File: src/rtl/serial_adder_pkg.sv
// Shared definitions for the bit-serial adder: FSM state encoding and
// the bit-counter width helper.
package serial_adder_pkg;

    typedef logic [1:0] state_t;

    localparam state_t ST_IDLE = 2'd0;
    localparam state_t ST_RUN  = 2'd1;
    localparam state_t ST_DONE = 2'd2;

    // Counter must reach WIDTH without wrapping, hence WIDTH+1 codes.
    function automatic int cnt_width(input int width);
        return $clog2(width + 1);
    endfunction

endpackage

File: src/rtl/serial_adder_full_adder.sv
// One-bit full adder used as the serial bit slice: two half-adder
// stages with their carries merged by an OR.
module full_adder (
    input  logic a,
    input  logic b,
    input  logic cin,
    output logic s,
    output logic cout
);

    logic p;
    logic g_ab;
    logic g_pc;

    assign p    = a ^ b;
    assign g_ab = a & b;
    assign s    = p ^ cin;
    assign g_pc = p & cin;
    assign cout = g_ab | g_pc;

endmodule

File: src/rtl/serial_adder.sv
// Bit-serial WIDTH-bit adder: operands are added LSB-first through one
// full-adder slice with a registered carry; result after WIDTH cycles.
//
// state   | meaning
// --------+---------------------------------------------------------
// IDLE    | waiting for start; sum/cout hold the last result
// RUN     | one bit per clock, sum shifts in from the top
// DONE    | one-cycle done pulse, then back to IDLE unconditionally
module serial_adder
    import serial_adder_pkg::*;
#(
    parameter int WIDTH = 8
) (
    input  logic             clk,
    input  logic             rst,
    input  logic             start,
    input  logic [WIDTH-1:0] a,
    input  logic [WIDTH-1:0] b,
    output logic             busy,
    output logic             done,
    output logic [WIDTH-1:0] sum,
    output logic             cout
);

    localparam int               CNT_W    = cnt_width(WIDTH);
    localparam logic [CNT_W-1:0] LAST_BIT = CNT_W'(WIDTH - 1);

    state_t           state;
    logic [WIDTH-1:0] a_sh;
    logic [WIDTH-1:0] b_sh;
    logic             carry;
    logic [CNT_W-1:0] cnt;
    logic             bit_s;
    logic             bit_c;
    logic [WIDTH-1:0] sum_shift;

    full_adder u_fa (
        .a    (a_sh[0]),
        .b    (b_sh[0]),
        .cin  (carry),
        .s    (bit_s),
        .cout (bit_c)
    );

    // A 1-bit sum register has no upper bits to shift down.
    generate
        if (WIDTH == 1) begin : g_sum_w1
            assign sum_shift = bit_s;
        end else begin : g_sum_wn
            assign sum_shift = {bit_s, sum[WIDTH-1:1]};
        end
    endgenerate

    always_ff @(posedge clk or posedge rst) begin
        if (rst) begin
            state <= ST_IDLE;
            a_sh  <= '0;
            b_sh  <= '0;
            carry <= 1'b0;
            cnt   <= '0;
            sum   <= '0;
            cout  <= 1'b0;
            busy  <= 1'b0;
            done  <= 1'b0;
        end else begin
            case (state)
                ST_IDLE: begin
                    if (start) begin
                        a_sh  <= a;
                        b_sh  <= b;
                        carry <= 1'b0;
                        cnt   <= '0;
                        busy  <= 1'b1;
                        state <= ST_RUN;
                    end
                end
                ST_RUN: begin
                    sum   <= sum_shift;
                    a_sh  <= a_sh >> 1;
                    b_sh  <= b_sh >> 1;
                    carry <= bit_c;
                    cnt   <= cnt + CNT_W'(1);
                    if (cnt == LAST_BIT) begin
                        cout  <= bit_c;
                        busy  <= 1'b0;
                        done  <= 1'b1;
                        state <= ST_DONE;
                    end
                end
                ST_DONE: begin
                    done  <= 1'b0;
                    state <= ST_IDLE;
                end
                default: begin
                    busy  <= 1'b0;
                    done  <= 1'b0;
                    state <= ST_IDLE;
                end
            endcase
        end
    end

endmodule

File: config.mk
export PLATFORM = ihp-sg13g2
export DESIGN_NAME = serial_adder
export DESIGN_NICKNAME = d
export VERILOG_FILES = /design/src/rtl/serial_adder_pkg.sv /design/src/rtl/serial_adder_full_adder.sv /design/src/rtl/serial_adder.sv
export SDC_FILE = /design/constraint.sdc
export NUM_CORES = 1
export LEC_CHECK = 0
export BUFFER_PORTS_ARGS = -buffer_cell sg13g2_buf_2
export CORE_MARGIN = 25
export CORE_UTILIZATION = 40
export CTS_CLUSTER_SIZE = 5
export DETAILED_ROUTE_END_ITERATION = 6
export HOLD_SLACK_MARGIN = 0.02
export PLACE_DENSITY = 0.69
export SYNTH_ARGS = -nofsm -noshare
export SYNTH_HDL_FRONTEND = slang
export SYNTH_SLANG_ARGS = --single-unit
File: constraint.sdc
create_clock -name clk -period 1 [get_ports clk]
set_input_delay 0.2 -clock clk [delete_from_list [all_inputs] [get_ports clk]]
set_output_delay 0.2 -clock clk [all_outputs]
set_load 0.02 [all_outputs]
File: ihp-sg13g2_excerpts/config.mk
# Some lines of ihp-sg13g2/config.mk
# The design's config.mk overrides what is set with ?=.
export DONT_USE_CELLS += \
sg13g2_lgcp_1 \
sg13g2_sighold \
sg13g2_slgcp_1 \
sg13g2_dfrbp_2
export MIN_ROUTING_LAYER    ?= Metal2
export MAX_ROUTING_LAYER    ?= Metal5
File: ihp-sg13g2_excerpts/tech.lef
# Some lines of ihp-sg13g2/lef/sg13g2_tech.lef
LAYER Metal1
  TYPE ROUTING ;
  DIRECTION HORIZONTAL ;
  PITCH 0.42 ;
  WIDTH 0.16 ;
END Metal1
LAYER Metal2
  TYPE ROUTING ;
  DIRECTION VERTICAL ;
  PITCH 0.48 ;
  WIDTH 0.20 ;
END Metal2
LAYER Metal3
  TYPE ROUTING ;
  DIRECTION HORIZONTAL ;
  PITCH 0.42 ;
  WIDTH 0.20 ;
END Metal3
LAYER Metal4
  TYPE ROUTING ;
  DIRECTION VERTICAL ;
  PITCH 0.48 ;
  WIDTH 0.20 ;
END Metal4
LAYER Metal5
  TYPE ROUTING ;
  DIRECTION HORIZONTAL ;
  PITCH 0.42 ;
  WIDTH 0.20 ;
END Metal5
# Some lines of ihp-sg13g2/lef/sg13g2_stdcell.lef
SITE CoreSite
  CLASS CORE ;
  SIZE 0.48 BY 3.78 ;
END CoreSite
File: ihp-sg13g2_excerpts/setRC.tcl
# Some lines of ihp-sg13g2/setRC.tcl
# kohm/um and pF/um, for estimates until the routed wires are extracted.
set_layer_rc -layer Metal2 -resistance 2.53519E-03 -capacitance 1.69121E-04
set_layer_rc -layer Metal3 -resistance 1.54329E-03 -capacitance 1.82832E-04
set_layer_rc -layer Metal4 -resistance 6.31424E-04 -capacitance 1.66454E-04
set_layer_rc -layer Metal5 -resistance 6.84051E-04 -capacitance 8.57431E-05
set_wire_rc -signal -resistance 2.07259E-03 -capacitance 1.73072E-04
set_wire_rc -clock -resistance 2.48603E-03 -capacitance 1.44812E-04
File: ihp-sg13g2_excerpts/cells.lib
/* An excerpt, not the whole library; the values are those that the flow read. It holds, for a
   selection of cell families, the type with the most instances after synthesis of run 1. Some cells
   of the worst setup path after layout of run 1 are included. Delay tables are given for some arcs
   of that path, cut to the rows and columns near its slews and loads. Of an arc's conditions, only
   those that set its delay on the path are kept. Everything else is left out. */
/* ihp-sg13g2/lib/sg13g2_stdcell_typ_1p20V_25C.lib */
library (sg13g2_stdcell_typ_1p20V_25C) {
  delay_model : table_lookup;
  capacitive_load_unit (1,pf);
  leakage_power_unit : "1pW";
  time_unit : "1ns";
  voltage_unit : "1V";
  nom_temperature : 25;
  nom_voltage : 1.2;
  operating_conditions (sg13g2_stdcell_typ_1p20V_25C) {
    process : 1;
    temperature : 25;
    voltage : 1.2;
  }
  lu_table_template (TIMING_DELAY_7x7ds1) {
    variable_1 : input_net_transition;
    variable_2 : total_output_net_capacitance;
  }
  cell (sg13g2_buf_2) {
    area : 9.072;
    pin (X) {
      direction : "output";
      function : "A";
      max_capacitance : 0.6;
      timing () {
        related_pin : "A";
        timing_sense : positive_unate;
        timing_type : combinational;
        cell_fall (TIMING_DELAY_7x7ds1) {
          index_1 ("0.0186, 0.0966");
          index_2 ("0.0468, 0.078, 0.1296");
          values ( \
            "0.122568, 0.157706, 0.215185", \
            "0.160149, 0.195372, 0.252816" \
          );
        }
      }
    }
    pin (A) {
      direction : "input";
      capacitance : 0.00261926;
      rise_capacitance : 0.002663;
      fall_capacitance : 0.00257552;
    }
  }
  cell (sg13g2_dfrbpq_1) {
    area : 48.9888;
    cell_leakage_power : 510.516;
    pin (Q) {
      direction : "output";
      function : "IQ";
      max_capacitance : 0.3;
      timing () {
        related_pin : "CLK";
        timing_sense : non_unate;
        timing_type : rising_edge;
        cell_rise (TIMING_DELAY_7x7ds1) {
          index_1 ("0.0186, 0.0966, 0.174");
          index_2 ("0.0234, 0.039, 0.0648");
          values ( \
            "0.221556, 0.264872, 0.336742", \
            "0.259702, 0.303134, 0.374646", \
            "0.28525, 0.328671, 0.400172" \
          );
        }
      }
    }
    pin (CLK) {
      direction : "input";
      capacitance : 0.00276968;
      rise_capacitance : 0.00296935;
      fall_capacitance : 0.00253673;
    }
    pin (D) {
      direction : "input";
      capacitance : 0.00141962;
      rise_capacitance : 0.00140953;
      fall_capacitance : 0.00142972;
    }
    pin (RESET_B) {
      direction : "input";
      capacitance : 0.00508666;
      rise_capacitance : 0.00509659;
      fall_capacitance : 0.00507838;
    }
    ff (IQ,IQN) {
      clear : "RESET_B'";
      clocked_on : "CLK";
      next_state : "D";
    }
  }
  cell (sg13g2_mux2_1) {
    area : 18.144;
    cell_leakage_power : 246.339;
    pin (X) {
      direction : "output";
      function : "(!S*A0)+(S*A1)";
      max_capacitance : 0.3;
      timing () {
        related_pin : "A0";
        timing_sense : positive_unate;
        timing_type : combinational;
        cell_fall (TIMING_DELAY_7x7ds1) {
          index_1 ("0.0186, 0.0966");
          index_2 ("0.001, 0.0234, 0.039");
          values ( \
            "0.0971854, 0.171616, 0.209093", \
            "0.128783, 0.204304, 0.241968" \
          );
        }
      }
      timing () {
        related_pin : "S";
        timing_sense : positive_unate;
        timing_type : combinational;
        when : "(!A0 * A1)";
        cell_fall (TIMING_DELAY_7x7ds1) {
          index_1 ("0.0186, 0.0966");
          index_2 ("0.001, 0.0234");
          values ( \
            "0.108231, 0.174103", \
            "0.13872, 0.20482" \
          );
        }
      }
    }
    pin (A0) {
      direction : "input";
      capacitance : 0.00278055;
      rise_capacitance : 0.00282301;
      fall_capacitance : 0.00273808;
    }
    pin (A1) {
      direction : "input";
      capacitance : 0.00288461;
      rise_capacitance : 0.0029269;
      fall_capacitance : 0.00284232;
    }
    pin (S) {
      direction : "input";
      capacitance : 0.00505031;
      rise_capacitance : 0.00509659;
      fall_capacitance : 0.00500403;
    }
  }
  cell (sg13g2_nand2_1) {
    area : 7.2576;
    cell_leakage_power : 81.2456;
    pin (Y) {
      direction : "output";
      function : "!(A*B)";
      max_capacitance : 0.3;
    }
    pin (A) {
      direction : "input";
      capacitance : 0.00288593;
      rise_capacitance : 0.00292764;
      fall_capacitance : 0.00284422;
    }
    pin (B) {
      direction : "input";
      capacitance : 0.00297812;
      rise_capacitance : 0.00309603;
      fall_capacitance : 0.0028602;
    }
  }
  cell (sg13g2_nand2b_2) {
    area : 14.5152;
    pin (Y) {
      direction : "output";
      function : "!(!A_N*B)";
      max_capacitance : 0.6;
      timing () {
        related_pin : "B";
        timing_sense : negative_unate;
        timing_type : combinational;
        cell_fall (TIMING_DELAY_7x7ds1) {
          index_1 ("0.0966, 0.174");
          index_2 ("0.001, 0.0468");
          values ( \
            "0.0485484, 0.170376", \
            "0.0602434, 0.206255" \
          );
        }
      }
    }
    pin (A_N) {
      direction : "input";
      capacitance : 0.00219968;
      rise_capacitance : 0.00223209;
      fall_capacitance : 0.00216728;
    }
    pin (B) {
      direction : "input";
      capacitance : 0.00561566;
      rise_capacitance : 0.00570838;
      fall_capacitance : 0.00552294;
    }
  }
  cell (sg13g2_o21ai_1) {
    area : 9.072;
    cell_leakage_power : 126.64;
    pin (Y) {
      direction : "output";
      function : "!((A1+A2)*B1)";
      max_capacitance : 0.3;
    }
    pin (A1) {
      direction : "input";
      capacitance : 0.00337155;
      rise_capacitance : 0.00346418;
      fall_capacitance : 0.00327892;
    }
    pin (A2) {
      direction : "input";
      capacitance : 0.0033406;
      rise_capacitance : 0.00352754;
      fall_capacitance : 0.00315366;
    }
    pin (B1) {
      direction : "input";
      capacitance : 0.00320963;
      rise_capacitance : 0.00329962;
      fall_capacitance : 0.00311964;
    }
  }
}
Use of the excerpt's cells after synthesis of run 1
{"cell_type": "mux2_1", "count": 38, "total_area_um2": 689.5}
{"cell_type": "dfrbpq_1", "count": 34, "total_area_um2": 1665.6}
{"cell_type": "o21ai_1", "count": 15, "total_area_um2": 136.1}
{"cell_type": "nand2_1", "count": 6, "total_area_um2": 43.5}
{"cell_type": "nand2b_2", "count": 1, "total_area_um2": 14.5}
{"cell_type": "other types (17)", "count": 29, "total_area_um2": 388.2}
{"cell_type": "all cells", "count": 123, "total_area_um2": 2937.4}

Slew, load and delay along the final worst setup path of run 1
Extracted parasitics: loads include the wires, and delays are computed at the effective capacitance, not at the whole load.
{"block": "layout_path_start", "path_type": "register to register", "launch_clk_at_ns": 0.2162}
{"cell_type": "dfrbpq_1", "pins": "CLK->Q", "edges": "rise->rise", "wire_delay_in_ns": 0.0000, "input_slew_ns": 0.0379, "output_load_pF": 0.0355, "cell_delay_ns": 0.2644, "out_arrival_ns": 0.4806}
{"cell_type": "nand2b_2", "pins": "B->Y", "edges": "rise->fall", "wire_delay_in_ns": 0.0004, "input_slew_ns": 0.1492, "output_load_pF": 0.0212, "cell_delay_ns": 0.1172, "out_arrival_ns": 0.5982}
{"cell_type": "buf_2", "pins": "A->X", "edges": "fall->fall", "wire_delay_in_ns": 0.0004, "input_slew_ns": 0.0934, "output_load_pF": 0.0529, "cell_delay_ns": 0.1648, "out_arrival_ns": 0.7635}
{"cell_type": "mux2_1", "pins": "S->X", "edges": "fall->fall", "wire_delay_in_ns": 0.0009, "input_slew_ns": 0.0902, "output_load_pF": 0.0052, "cell_delay_ns": 0.1486, "out_arrival_ns": 0.9130}
{"cell_type": "mux2_1", "pins": "A0->X", "edges": "fall->fall", "wire_delay_in_ns": 0.0000, "input_slew_ns": 0.0405, "output_load_pF": 0.0030, "cell_delay_ns": 0.1128, "out_arrival_ns": 1.0259}
{"block": "layout_capture", "arrival_ns": 1.0259, "required_time_ns": 1.1027, "setup_slack_ns": 0.0768}

==> results of run 1 <==
==> through the flow <==
step / worst slack (ps) / area (um^2)
final: 76.8 / 3370
after global routing: 20.5 / 3370
after CTS: 24.8 / 3360
after detailed placement: 35.6 / 3200
after global placement: 85.1 / 3200
after floorplan: 2.51 / 2940
==> area by class of cell <==
cell class	instances	area share, %
Clock buffer	9	3.88
Clock inverter	6	0.970
Inverter	4	0.647
Multi-Input combinational cell	79	32.1
Sequential cell	34	49.5
Timing Repair Buffer	48	12.9
==> kinds of logic (layout without fill, tap and decap cells) <==
logic type | Yosys count | count (layout) | share of synthesized area (%)
AOI/OAI and AO/OA | 18 | 18 | 5.68
buffers and inverters | 10 | 67 | 6.49
and+or+nand+nor | 21 | 21 | 6.67
DFF | 34 | 34 | 56.7
xor gates and xnor gates | 2 | 2 | 0.988
muxes | 38 | 38 | 23.5
==> cell usage after synthesis, drive strengths merged <==
master  number  area share, %
nand3        2           0.62
nand2b       5            1.7
nor2         2           0.62
inv          4           0.74
nand2        6            1.5
o21ai       15            4.6
mux2        38             23
nor2b        1           0.31
a21oi        1           0.31
nor3         1           0.56
a22oi        2           0.74
xnor2        1           0.49
and2         1           0.31
dfrbpq      34             57
buf          6            5.7
nand3b       1           0.43
xor2         1           0.49
or2          2           0.62
==> sequential cells by signal, indices dropped and copies added (netlist names) <==
signal and count:
state 2, sum 8, b_sh 8, cnt 4, carry 1, a_sh 8
done 1, busy 1, cout 1
==> routing by layer <==
metal,routed length [um],part of all wire [%],vias to the layer above
Metal1,-,-,567
Metal2,2500,53,458
Metal3,2200,46,6
Metal4,57,1.2,0
Metal5,0,0,-
==> power by group through the flow <==
stage,logic (mW),clock network (mW),registers (mW)
after floorplan,1.30,0,3.02
after global routing,1.75,0.737,3.01
after detailed placement,1.61,0,2.98
after global placement,1.56,0,2.95
after CTS,1.62,0.688,2.96
final,1.59,0.667,2.95
==> final timing paths <==
path / slack (ps) / end / startpoint
worst max-delay path: 80 / a_sh[2] / state[0]
worst min-delay path: 210 / b_sh[7] / b[7]
worst max register to register: 80 / a_sh[2] / state[0]
worst min register to register: 300 / done / done
max in group asynchronous: 430 / state[0] / rst
min in group asynchronous: 260 / a_sh[1] / rst
==> critical path, stage by stage, from the launching register on <==
cell,delay [ps]
dfrbpq_1,260
nand2b_2,120
buf_2,160
mux2_1,150
mux2_1,110
==> what timing repair did <==
action / 4_1_cts / 5_1_grt
resized for setup: 0 / 1
hold buffers: 0 / 0
endpoints found under the hold margin: 0 / 0
setup endpoints to repair: 0 / 7
==> results.yml, run 1 <==
yosys:
  synth_cell_types: 22
  ys_seq_area_share_pct: 56.7
  ys_ff_latch: 34
  syn_area_mm2: 0.00294
  synth_warnings: 1
  synth_nets: 142
  syn_inst: 123
  avgSynthCellArea_um2: 23.9
pwr:
  power.total_mw: 5.21
  internal_power_mw: 3.97
  combPwrFrac_pct: 30.6
  pwr-share-seq_pct: 56.6
  p_sw_share_pct: 23.7
  switchingPower_mw: 1.23
  powerDensity_mw_per_mm2: 1550
  clockPowerShare_pct: 12.8
  ir_worst_vdd_uv: 10100
  total_leakage_power_nw: 251
sta:
  setup_tns_ps: 0
  finalSetupViolCount: 0
  relSlewSlack_pct: 90.4
  finalHoldViolCount: 0
  fin_skew_ps: 3.73
  fmax_ghz: 1.08
  tightest_slew_ps: 240
  finalCriticalPeriod_ps: 923
  drv_fanout: 0
  slew_violations: 0
  post-route-period-util_pct: 92.3
  rsz0062_at_grt: "false"
  hold_ws_ps: 211
routing:
  viasPerCell: 5.73
  vias: 1031
  antenna_left: 0
  first_iter_violations: 58
  drt_drc_violations_left: 0
  wl_um: 4760
  drt-pass1-iter-count: 4
  wl_per_cell_um: 26.4
finish:
  layout-drive-gt1-share_pct: 26.7
  antennaDiodeCount: 0
  layout_commonest_cell: "mux2_1"
  layout_common_cells: "38 x mux2_1, 34 x dfrbpq_1, 34 x buf_2"
  multiInputGateArea_mm2: 0.00108
  fin_util_pct: 47.6
  finalNonFillerCells: 180
  final.fill_count: 413
  synthToLayoutAreaGrowth_pct: 14.6
  seqCellArea_mm2: 0.00167
  fin_nets: 195
min_path:
  hold_class: "input pin to flip-flop"
  holdPathStages: 3
floorplan:
  start_util_pct: 41.6
  core_mm2: 0.00707
  die_x_um: 136
  die_h_um: 136
  rows: 22
  num_tap_cells: 0
  fp.dieArea_mm2: 0.0184
  ios: 30
grt:
  metal4_usage_pct: 0.154
  grt-busiest-layer: "Metal2"
  grt_pass1_wl_um: 7430
  grt_pass1_vias: 1146
  grt_start_max_net_pins: 9
  metal3_usage_pct: 6.04
  antenna_found_initial: 0
  use_metal2_pct: 9.60
  grt_remaining_overflow: 0
  grtUsageTotal_pct: 3.85
setup_path:
  r2r_cells: 4
  startpoint_type: "flip-flop"
  worstPathRequired_ps: 1100
  end_kind: "flip-flop"
  crit_arrival_ps: 1030
  critPathKind: "flip-flop to flip-flop"
  crit_fanout: 8
place:
  portBuffers: 29
  gp_congestion: 0.528
  dp.cells: 165
  hpwl_um: 3740
cts:
  cts.clk_slew.worst_paths_ps: 40
  cts_tree: "built"
  cts-root-buf: "buf_4"
  clk_path_buf_depth: 2
  cts.sinks: 34
  clock_latency_ps: 220
  htree_levels: 3
  post-cts-setup-buffer-count: 0
  numCtsBuffers: 9
run:
  drv_cap: 0
outcome:
  status: "finished clean"
Note: power is estimated with default switching activity, not from simulation.
==> inputs of run 2 (changes only) <==
==> constraint.sdc (replaced) <==
create_clock -name clk -period 1 [get_ports clk]
set_input_delay 0 -clock clk [delete_from_list [all_inputs] [get_ports clk]]
set_output_delay 0 -clock clk [all_outputs]
set_load 0.02 [all_outputs]
==> run 2 against run 1 <==
Compared with the run above:
- maximum frequency is 0.49% higher
- final area up 0.16%
- largest cell class unchanged
- die area did not move
- combinational power about the same
- global-route usage increased by 0.19 points
- utilization rose by 0.077 points
==> results.yml, run 2 (same netlist as run 1, synthesis figures left out) <==
cts:
  clock_latency_ps: 220
  cts.clk_slew.worst_paths_ps: 40
  cts-root-buf: "buf_4"
  htree_levels: 3
  clk_path_buf_depth: 2
  numCtsBuffers: 9
  cts.sinks: 34
  cts_tree: "built"
  post-cts-setup-buffer-count: 0
min_path:
  hold_class: "input pin to flip-flop"
  holdPathStages: 3
sta:
  drv_fanout: 0
  fin_skew_ps: 3.58
  finalHoldViolCount: 0
  rsz0062_at_grt: "false"
  fmax_ghz: 1.09
  tightest_slew_ps: 229
  setup_tns_ps: 0
  finalCriticalPeriod_ps: 919
  slew_violations: 0
  post-route-period-util_pct: 91.9
  finalSetupViolCount: 0
  hold_ws_ps: 57.3
  setup_slack_ps: 81.3
  relSlewSlack_pct: 90.9
routing:
  drt_drc_violations_left: 0
  drt-pass1-iter-count: 4
  vias: 1030
  wl_per_cell_um: 27.4
  viasPerCell: 5.79
  antenna_left: 0
  first_iter_violations: 48
  wl_um: 4870
pwr:
  clockPowerShare_pct: 12.6
  powerDensity_mw_per_mm2: 1550
  p_sw_share_pct: 23.5
  pwr-share-seq_pct: 56.6
  internal_power_mw: 3.99
  total_leakage_power_nw: 249
  ir_worst_vdd_uv: 8980
  power.total_mw: 5.22
  combPwrFrac_pct: 30.8
  switchingPower_mw: 1.23
floorplan:
  fp.dieArea_mm2: 0.0184
  die_x_um: 136
  ios: 30
  num_tap_cells: 0
  start_util_pct: 41.6
  die_h_um: 136
  core_mm2: 0.00707
  rows: 22
place:
  gp_congestion: 0.527
  portBuffers: 29
  dpl_worst_slack_ps: 40.1
  hpwl_um: 3740
grt:
  grt_remaining_overflow: 0
  grt_pass1_vias: 1138
  grtUsageTotal_pct: 4.04
  grt_pass1_wl_um: 7640
  antenna_found_initial: 0
  grt_start_max_net_pins: 9
setup_path:
  worstPathRequired_ps: 1110
  crit_arrival_ps: 1030
  end_kind: "flip-flop"
  r2r_cells: 4
  crit_fanout: 7
  startpoint_type: "flip-flop"
  critPathKind: "flip-flop to flip-flop"
finish:
  layout_commonest_cell: "mux2_1"
  final.fill_count: 414
  layout_common_cells: "38 x mux2_1, 34 x dfrbpq_1, 33 x buf_2"
  fin_nets: 193
  layout-drive-gt1-share_pct: 27.0
  synthToLayoutAreaGrowth_pct: 14.8
  antennaDiodeCount: 0
  fin_util_pct: 47.7
  reg_top3: "a_sh (8), b_sh (8), sum (8)"
outcome:
  status: "finished clean"
run:
  drv_cap: 0
run 2: cell count changes in the layout (fill, tap and decap cells not counted), sizes merged:
cell,delta
buf,-4
dlygate4sd3,+2
run 2: final timing paths:
kind | from | end | slack, ps
worst max-delay path | state[0] | a_sh[5] | 80
worst min-delay path | a[6] | a_sh[6] | 60
worst max register to register | state[0] | a_sh[5] | 80
worst min register to register | sum[7] | sum[7] | 300
max in group asynchronous | rst | busy | 590
min in group asynchronous | rst | a_sh[5] | 110
run 2: metal layers:
metal	vias up	global-route usage (%)	wire (um)	part of all wire, %
Metal1	562	-	-	-
Metal2	453	10.1	2600	53
Metal3	15	6.47	2190	45
Metal4	0	0	88	1.8
Metal5	-	0	0	0
run 2: area by class of cell:
type	instances	area, um^2	area share [%]
clock inverter	6	32.7	0.969
multi-input combinational	79	1090	32.2
timing repair buffer	46	435	12.9
sequential	34	1670	49.4
clock buffer	9	131	3.88
inverter	4	21.8	0.646
run 2: power by group through the flow:
| stage | combinational [mW] | sequential, mW | clock [mW] |
|---|---|---|---|
| 6_report | 1.61 | 2.95 | 0.659 |
| 3_3_place_gp | 1.57 | 2.95 | 0 |
| 2_1_floorplan | 1.30 | 3.02 | 0 |
| 4_1_cts | 1.64 | 2.96 | 0.678 |
| 5_1_grt | 1.76 | 3.02 | 0.749 |
| 3_5_place_dp | 1.62 | 2.98 | 0 |
run 2: timing repair:
item,in CTS,in global routing
hold buffers,2,0
endpoints found under the setup margin,0,9
endpoints found under the hold margin,2,0
gates resized for setup,0,3
run 2: metrics by stage:
| step | cell area [um^2] | std cells |
|---|---|---|
| after floorplan | 2940 | 123 |
| after global placement | 3170 | 161 |
| after detailed placement | 3170 | 161 |
| after CTS | 3360 | 178 |
| after global routing | 3370 | 178 |
| final | 3370 | 178 |
run 2: critical path: stages, from the launching register on:
cell	delay (ps)
dfrbpq_1	240
nor2_2	90
or2_1	160
buf_2	150
mux2_1	170
==> inputs of run 3 (changes only) <==
- BUFFER_PORTS_ARGS: -buffer_cell sg13g2_buf_2 -> not set
- DONT_BUFFER_PORTS: not set -> 1
- PLACE_DENSITY: 0.69 -> 0.64
==> run 3 against run 2 <==
Compared with the run above:
- non-clock buffer count down 12
- via count barely moved
- maximum frequency down 1.5%
- critical path type unchanged
- utilization fell by 0.44 points
- clock power increased by 3%
- die area did not move
- worst setup slack got worse by 14 ps
- highest routed layer unchanged
- count of clock-buffer cells in the layout unchanged
- critical path depth stayed put
- critical endpoint is now sum[3]
- combinational power down 18%
==> results.yml, run 3 (same netlist as run 1, synthesis figures left out) <==
outcome:
  status: "finished clean"
floorplan:
  num_tap_cells: 0
  core_mm2: 0.00707
  ios: 30
  die_x_um: 136
  start_util_pct: 41.6
  rows: 22
  die_h_um: 136
  fp.dieArea_mm2: 0.0184
routing:
  antenna_left: 0
  first_iter_violations: 78
  vias: 1029
  viasPerCell: 6.20
  wl_um: 4920
  wl_metal4_um: 107
  drt-pass1-iter-count: 4
  dr_wl_metal3_um: 1940
  drt_drc_violations_left: 0
  wl_metal2_um: 2870
  wl_per_cell_um: 29.6
finish:
  fin_nets: 181
  reg_top3: "a_sh (8), b_sh (8), sum (8)"
  fin_util_pct: 47.3
  seqCellArea_mm2: 0.00167
  layout-drive-gt1-share_pct: 9.64
  final.fill_count: 390
  layout_commonest_cell: "mux2_1"
  layout_common_cells: "38 x mux2_1, 34 x dfrbpq_1, 17 x dlygate4sd3_1"
  multiInputGateArea_mm2: 0.00108
  synthToLayoutAreaGrowth_pct: 13.7
  antennaDiodeCount: 0
setup_path:
  end_kind: "flip-flop"
  r2r_cells: 4
  startpoint_type: "flip-flop"
  worstPathRequired_ps: 1100
  critPathKind: "flip-flop to flip-flop"
  crit_arrival_ps: 1030
  crit_fanout: 8
pwr:
  total_leakage_power_nw: 256
  p_sw_share_pct: 24.1
  switchingPower_mw: 1.23
  combPwrFrac_pct: 25.9
  ir_worst_vdd_uv: 11200
  clockPowerShare_pct: 13.3
  internal_power_mw: 3.87
  powerDensity_mw_per_mm2: 1530
  pwr-share-seq_pct: 60.8
grt:
  grt_pass1_vias: 1069
  grt_start_max_net_pins: 9
  antenna_found_initial: 0
  grtUsageTotal_pct: 3.88
  grt_pass1_wl_um: 7350
  grt_remaining_overflow: 0
sta:
  rsz0062_at_grt: "false"
  post-route-period-util_pct: 93.3
  fmax_ghz: 1.07
  finalHoldViolCount: 0
  finalSetupViolCount: 0
  tightest_slew_ps: 230
  fin_skew_ps: 6.37
  relSlewSlack_pct: 90.8
  drv_fanout: 0
  slew_violations: 0
  setup_tns_ps: 0
  finalCriticalPeriod_ps: 933
cts:
  clk_path_buf_depth: 2
  cts-root-buf: "buf_4"
  cts_tree: "built"
  numCtsBuffers: 9
  clock_latency_ps: 220
  cts.clk_slew.worst_paths_ps: 40
  cts.sinks: 34
  htree_levels: 3
place:
  portBuffers: 0
  hpwl_um: 3650
  gp_congestion: 0.479
run:
  drv_cap: 0
min_path:
  hold_class: "input pin to async pin"
==> run 3: cell count changes in the layout (fill, tap and decap cells not counted) <==
cell	previous run	this run
buf_4	10	9
buf_8	1	0
nor2b_2	1	0
buf_1	9	13
nor2b_1	0	1
buf_2	33	4
dlygate4sd3_1	2	17
==> run 3: power groups by stage <==
| stage | combinational, mW | sequential, mW | clock, mW |
|---|---|---|---|
| final | 1.32 | 3.10 | 0.676 |
| after global placement | 1.22 | 3.12 | 0 |
| after detailed placement | 1.27 | 3.15 | 0 |
| after global routing | 1.43 | 3.18 | 0.753 |
| after CTS | 1.33 | 3.13 | 0.695 |
| after floorplan | 1.30 | 3.02 | 0 |
==> run 3: metrics by stage <==
| stage | hold WS [ps] | total power [mW] | cells | worst slack, ps | cell area [um^2] |
|---|---|---|---|---|---|
| after global placement | 153 | 4.34 | 134 | 94.0 | 2900 |
| after floorplan | 148 | 4.32 | 123 | 134 | 2940 |
| after CTS | 60.2 | 5.15 | 166 | 38.6 | 3340 |
| after detailed placement | 161 | 4.42 | 134 | 41.5 | 2900 |
| after global routing | 67.4 | 5.37 | 166 | 3.43 | 3340 |
| final | 69.4 | 5.10 | 166 | 67.3 | 3340 |
==> run 3: cell type report <==
cell class              instances  share of cell area, %
repair buffers                 34                   12.2
flip-flops and latches         34                   49.9
multi-input cells              79                   32.4
clock buffers                   9                   3.91
inverters                       4                  0.652
clock inverters                 6                  0.978
==> run 3: per-layer routing <==
metal | up-vias | part of all wire, % | track usage [%]
Metal1 | 537 | - | -
Metal2 | 474 | 58 | 10.8
Metal3 | 18 | 39 | 5.39
Metal4 | 0 | 2.2 | 0
Metal5 | - | 0 | 0
==> run 3: what timing repair did <==
item,CTS,global route
setup buffers,0,0
endpoints found under the setup margin,0,3
gates resized for setup,0,2
hold buffers,17,0
endpoints found under the hold margin,16,0
==> run 3: path summary, 6_finish.rpt <==
| path | startpoint | end | slack [ps] |
|---|---|---|---|
| max | state[1] | sum[3] | 70 |
| max in group asynchronous | rst | b_sh[6] | 630 |
| max reg2reg | state[1] | sum[3] | 70 |
| min | rst | b_sh[2] | 70 |
| min in group clk | start | cnt[0] | 100 |
| min reg2reg | a_sh[7] | a_sh[7] | 320 |
==> run 3: critical path: stages, from the launching register on <==
cell and delay, ps:
dfrbpq_1 190, nand2b_2 120, buf_1 150, buf_2 170, mux2_1 190
